File: src/rtl/arc4_pkg.sv
`timescale 1ns/1ps
// Shared state encoding and key-byte helper for the ARC4 S-array initialiser.
// The key-schedule pass is compiled in only when ARC4_INIT_KSA_EN is defined.
package arc4_pkg;

  typedef enum logic [2:0] {
    IDLE    = 3'd0,
    FILL    = 3'd1,
    KS_RDI  = 3'd2,
    KS_CAPI = 3'd3,
    KS_RDJ  = 3'd4,
    KS_CAPJ = 3'd5,
    KS_WRI  = 3'd6,
    KS_WRJ  = 3'd7
  } state_t;

  localparam int unsigned MAX_KEY_BYTES = 32;

  // Byte 0 is the most significant byte of an nbytes-wide key.
  function automatic logic [7:0] key_byte(input logic [8*MAX_KEY_BYTES-1:0] key,
                                          input int unsigned nbytes,
                                          input int unsigned idx);
    key_byte = key[8*(nbytes-1-idx) +: 8];
  endfunction

endpackage

File: src/rtl/arc4_ksa_seq.sv
`timescale 1ns/1ps
// ARC4 key-schedule datapath: latched key, running j index and the two
// swap operands si/sj. Only instantiated when ARC4_INIT_KSA_EN is defined.
module arc4_ksa_seq
  import arc4_pkg::*;
#(
  parameter int ADDR_W    = 8,
  parameter int DATA_W    = 8,
  parameter int KEY_BYTES = 3
) (
  input  logic                   clk,
  input  logic                   rst,
  input  logic                   accept_i,
  input  logic [8*KEY_BYTES-1:0] key_i,
  input  state_t                 state_i,
  input  logic [DATA_W-1:0]      rddata_i,
  output logic [ADDR_W-1:0]      j_o,
  output logic [DATA_W-1:0]      si_o,
  output logic [DATA_W-1:0]      sj_o
);

  localparam int KIDX_W = (KEY_BYTES > 1) ? $clog2(KEY_BYTES) : 1;

  logic [8*KEY_BYTES-1:0] key_q, key_d;
  logic [ADDR_W-1:0]      j_q, j_d;
  logic [DATA_W-1:0]      si_q, si_d;
  logic [DATA_W-1:0]      sj_q, sj_d;
  logic [KIDX_W-1:0]      kidx_q, kidx_d;
  logic [7:0]             kb;

  // kidx tracks i mod KEY_BYTES without a divider: i never wraps mid-pass.
  assign kb = key_byte((8*MAX_KEY_BYTES)'(key_q), KEY_BYTES, 32'(kidx_q));

  always_comb begin
    key_d  = key_q;
    j_d    = j_q;
    si_d   = si_q;
    sj_d   = sj_q;
    kidx_d = kidx_q;
    if (accept_i) begin
      key_d  = key_i;
      j_d    = '0;
      kidx_d = '0;
    end else begin
      case (state_i)
        KS_CAPI: begin
          si_d = rddata_i;
          j_d  = j_q + ADDR_W'(rddata_i) + ADDR_W'(kb);
        end
        KS_CAPJ: sj_d = rddata_i;
        KS_WRJ:  kidx_d = (kidx_q == KIDX_W'(KEY_BYTES-1)) ? '0 : kidx_q + 1'b1;
        default: ;
      endcase
    end
  end

  always_ff @(posedge clk or posedge rst) begin
    if (rst) begin
      key_q  <= '0;
      j_q    <= '0;
      si_q   <= '0;
      sj_q   <= '0;
      kidx_q <= '0;
    end else begin
      key_q  <= key_d;
      j_q    <= j_d;
      si_q   <= si_d;
      sj_q   <= sj_d;
      kidx_q <= kidx_d;
    end
  end

  assign j_o  = j_q;
  assign si_o = si_q;
  assign sj_o = sj_q;

endmodule

File: src/rtl/arc4_init_engine.sv
`timescale 1ns/1ps
// ARC4 S-array initialiser: fills RAM with (i + START_VAL), then optionally
// runs the key-schedule swap pass when ARC4_INIT_KSA_EN is defined.
module arc4_init_engine
  import arc4_pkg::*;
#(
  parameter int                ADDR_W    = 8,
  parameter int                DATA_W    = 8,
  parameter int                KEY_BYTES = 3,
  parameter logic [DATA_W-1:0] START_VAL = '0
) (
  input  logic                   clk,
  input  logic                   rst,
  input  logic                   en,
  output logic                   rdy,
  input  logic [8*KEY_BYTES-1:0] key,
  output logic [ADDR_W-1:0]      addr,
  output logic [DATA_W-1:0]      wrdata,
  output logic                   wren,
  input  logic [DATA_W-1:0]      rddata,
  output logic [2:0]             dbg_state
);

  // Handshake: a request is taken in any cycle where en && rdy; rdy is high
  // only in IDLE, and en seen while rdy is low is dropped, never queued.
  state_t            state_q, state_d;
  logic [ADDR_W-1:0] i_q, i_d;
  logic              accept;
  logic              last_i;

  assign accept    = en && (state_q == IDLE);
  assign last_i    = &i_q;
  assign dbg_state = state_q;

`ifdef ARC4_INIT_KSA_EN
  logic [ADDR_W-1:0] j;
  logic [DATA_W-1:0] si, sj;

  arc4_ksa_seq #(
    .ADDR_W    (ADDR_W),
    .DATA_W    (DATA_W),
    .KEY_BYTES (KEY_BYTES)
  ) u_ksa (
    .clk      (clk),
    .rst      (rst),
    .accept_i (accept),
    .key_i    (key),
    .state_i  (state_q),
    .rddata_i (rddata),
    .j_o      (j),
    .si_o     (si),
    .sj_o     (sj)
  );
`else
  logic unused_ksa_inputs;
  assign unused_ksa_inputs = ^{key, rddata};
`endif

  always_ff @(posedge clk or posedge rst) begin
    if (rst) begin
      state_q <= IDLE;
      i_q     <= '0;
    end else begin
      state_q <= state_d;
      i_q     <= i_d;
    end
  end

  always_comb begin
    state_d = state_q;
    i_d     = i_q;
    case (state_q)
      IDLE: begin
        if (accept) begin
          state_d = FILL;
          i_d     = '0;
        end
      end
      FILL: begin
        i_d = i_q + 1'b1;
`ifdef ARC4_INIT_KSA_EN
        if (last_i) state_d = KS_RDI;
`else
        if (last_i) state_d = IDLE;
`endif
      end
`ifdef ARC4_INIT_KSA_EN
      KS_RDI:  state_d = KS_CAPI;
      KS_CAPI: state_d = KS_RDJ;
      KS_RDJ:  state_d = KS_CAPJ;
      KS_CAPJ: state_d = KS_WRI;
      KS_WRI:  state_d = KS_WRJ;
      KS_WRJ: begin
        i_d     = i_q + 1'b1;
        state_d = last_i ? IDLE : KS_RDI;
      end
`endif
      default: state_d = IDLE;
    endcase
  end

  // j is a register, so there is no combinational path from rddata to addr.
  always_comb begin
    rdy    = 1'b0;
    addr   = '0;
    wrdata = '0;
    wren   = 1'b0;
    case (state_q)
      IDLE: rdy = 1'b1;
      FILL: begin
        addr   = i_q;
        wrdata = DATA_W'(i_q) + START_VAL;
        wren   = 1'b1;
      end
`ifdef ARC4_INIT_KSA_EN
      KS_RDI: addr = i_q;
      KS_RDJ: addr = j;
      KS_WRI: begin
        addr   = i_q;
        wrdata = sj;
        wren   = 1'b1;
      end
      KS_WRJ: begin
        addr   = j;
        wrdata = si;
        wren   = 1'b1;
      end
`endif
      default: ;
    endcase
  end

endmodule

File: config.mk
export PLATFORM = asap7
export DESIGN_NAME = arc4_init_engine
export DESIGN_NICKNAME = d
export VERILOG_FILES = /design/src/rtl/arc4_pkg.sv /design/src/rtl/arc4_ksa_seq.sv /design/src/rtl/arc4_init_engine.sv
export SDC_FILE = /design/constraint.sdc
export NUM_CORES = 1
export LEC_CHECK = 0
export ABC_AREA = 1
export BUFFER_PORTS_ARGS = -buffer_cell BUFx2_ASAP7_75t_R
export CAP_MARGIN = 25
export CORE_MARGIN = 1
export CORE_UTILIZATION = 41
export CORNER = BC
export DETAILED_ROUTE_END_ITERATION = 10
export PLACE_DENSITY = 0.79
export SLEW_MARGIN = 10
export SYNTH_ARGS = -nofsm -noshare
export SYNTH_HDL_FRONTEND = slang
export SYNTH_SLANG_ARGS = --single-unit
File: constraint.sdc
# times in ps, capacitances in fF
create_clock -name clk -period 201 [get_ports clk]
set_clock_uncertainty 10 [all_clocks]
set_input_delay 60.3 -clock clk [delete_from_list [all_inputs] [get_ports clk]]
set_output_delay 60.3 -clock clk [all_outputs]
set_load 2 [all_outputs]
==> out/metrics.csv <==
stage;metric;value;unit
global_route;grt_use_total;4.601;%
clocking;tritoncts;built;
min_path;hp-class;in2async;
detailed_routing;vias_per_cell;4.662;
critical_path;worstSetupPathType;reg2out;
placement;place_area;11.80;um^2
synth;synth_compound_area_share;9.445;%
final_layout;finalNetCount;141;
clocking;clkLatencyLatePin;29;ps
sta;fmax;5.017;GHz
sta;fin_tns_setup;0;ps
final_layout;antenna_cells;0;
run;max-cap-violations;0;
critical_path;rr_worst_depth;5;
critical_path;path_max_fanout;7;
sta;rsz0062_at_grt;true;
synth;ys_ff_latch;9;
synth;synthSimpleGateAreaFrac;37.48;%
sta;min_period_over_period;99.16;%
placement;io_buffers;21;
floorplan;initial_core_util;44.08;%
synth;ys_seq_area_share;35.08;%
critical_path;cp_data_arrival_time;129;ps
final_layout;final_common_cell;BUFx2;
floorplan;rows;17;
synth;synth-xor-area-share;0;%
final_layout;most-common-layout-cells;BUFx2, NOR2x1, INVx1, BUFx3;
floorplan;die_h;6.870;um
critical_path;required;131;ps
global_route;grt_max_degree;10;
placement;gp_congestion;0.4745;
global_route;gr-total-overflow;0;
sta;hold_violations;0;
sta;period_minus_slack;199.3;ps
clocking;htree_num_levels;1;
pwr;total_power;0.0006061;W
floorplan;coreArea;22.06;um^2
detailed_routing;first_iter_violations;1;
synth;syn_area_per_cell;0.1231;um^2
pwr;p_leak;7.054;nW
sta;fin_hold_ws;30.88;ps
global_route;grt_pass1_vias;639;
synth;synthesis.area;9.725;um^2
detailed_routing;wl;162;um
clocking;ctsRootBufferMaster;BUFx2;
run_status;status;finished clean;
synth;synth_comb_area_leader;simple AND/OR/NAND/NOR gates;
clocking;path_clk_slew;14;ps
global_route;grt_pass1_wl;278;um
pwr;power.density;47560;nW/um^2
synth;ys_warn_count;1;
synth;syn_inst;79;
floorplan;die_x;6.870;um
detailed_routing;first_pass_iters;2;
sta;setup_viol;0;
final_layout;fillers;144;
final_layout;seq_area;3.412;um^2
floorplan;die_area;47.20;um^2
sta;slew-limit-headroom;82.16;%
clocking;clk_path_buf_depth;2;
placement;dp_hpwl;139.9;um
critical_path;regToRegSetupSlack;33;ps
detailed_routing;ant_nets;0;
critical_path;end_kind;primary output;
sta;drv_slew;0;
synth;yosysUniqueCellTypes;21;
critical_path;r2r_start;dbg_state[0];
synth;synthAdderAreaFrac;0;%
pwr;vdd_drop_max;12.32;mV
critical_path;r2r_end;i_q[2];
floorplan;num_io_pins;56;
final_layout;final_area;12.74;um^2
clocking;cts_buffers;3;
detailed_routing;wl_per_cell;1.165;um
placement;dp_cells;132;
clocking;ctsHoldBuffers;0;
final_layout;area_delta_synth_final;31.03;%
sta;tightest_slew;57.10;ps
final_layout;multi_input_area;4.739;um^2
detailed_routing;num_vias;648;
critical_path;cp-start-kind;flop;
final_layout;drive_gt1_share;40.95;%
clocking;clock-sinks;9;
final_layout;layout.cells.non_filler;139;
detailed_routing;drc_errors;0;
flip-flops by register name, summed over array words and instances (netlist names):
name	count
i_q	8
dbg_state	1
kinds of logic (layout without fill, tap and decap cells):
family | after synthesis | in the layout
buf+inv | 25 | 42
simple gates | 35 | 35
compound gates | 8 | 8
flops | 9 | 9
other cells | 2 | 11
stage by stage:
stage	setup slack [ps]	util [%]
after CTS	1.212	54.92
after detailed placement	32.03	53.47
after floorplan	1.245	-
after global placement	33.15	53.47
final	1.690	57.77
after global routing	-1.559	57.77
synth_stat cells:
| master | count | share of area (%) |
|---|---|---|
| OAI21x1 | 1 | 1.2 |
| AOI21x1 | 4 | 4.8 |
| INVx1 | 10 | 4.5 |
| NAND3x1 | 1 | 1.6 |
| BUFx2 | 12 | 9.0 |
| AND2x2 | 2 | 1.8 |
| TIEHIx1 | 1 | 0.45 |
| AO21x1 | 1 | 0.90 |
| NAND2x1 | 3 | 2.7 |
| INVx8 | 1 | 1.5 |
| TIELOx1 | 1 | 0.45 |
| OA21x2 | 1 | 1.0 |
| NAND2x2 | 2 | 3.0 |
| NOR2x1 | 20 | 18 |
| AOI22x1 | 1 | 1.5 |
| DFFASRHQNx1 | 9 | 35 |
| NOR2x2 | 3 | 4.5 |
| NOR3x1 | 3 | 4.9 |
| INVx2 | 1 | 0.60 |
| BUFx6f | 1 | 1.5 |
| AND3x1 | 1 | 0.90 |
worst max-delay path by stage:
stage / from / endpoint / slack (ps) / cells past startpoint
after CTS: dbg_state[0] / addr[0] / 1 / 3
after global routing: dbg_state[0] / addr[7] / -2 / 3
after global placement: dbg_state[0] / wrdata[7] / 33 / 3
after floorplan: dbg_state[0] / wrdata[1] / 1 / 3
after detailed placement: i_q[0] / i_q[4] / 32 / 6
final: dbg_state[0] / addr[3] / 2 / 3
power by group:
part	total [W]	internal [W]	switching (W)
clock	0.0000505	0.0000263	0.0000242
combinational	0.000383	0.000175	0.000207
sequential	0.000173	0.000120	0.0000530
final cells by class:
| class | instances | area share [%] |
|---|---|---|
| multi-input combinational | 43 | 37.19 |
| timing repair buffer | 26 | 17.16 |
| sequential | 9 | 26.77 |
| tie | 11 | 3.776 |
| tap | 34 | 7.780 |
| clock buffer | 4 | 2.288 |
| inverter | 12 | 5.034 |
worst max-delay path, stage by stage, from the launching register on:
cell	delay (ps)
DFFASRHQNx1	49
BUFx6f	22
NOR2x2	11
BUFx3	16
timing repair:
item / in CTS / in global routing
endpoints found under the setup margin: 4 / 16
cloned: 0 / 0
resized for setup: 1 / 12
setup buffers: 0 / 3
layer usage:
metal	vias up	part of all wire [%]	track usage, %	routed length (um)
M1	264	-	-	-
M2	341	41	9.565	66
M3	28	49	8.906	80
M4	15	4.3	1.887	7
M5	0	4.3	2.189	7
M6	0	0	0	0
M7	-	0	0	0
Power figures use the tool's default switching activity.
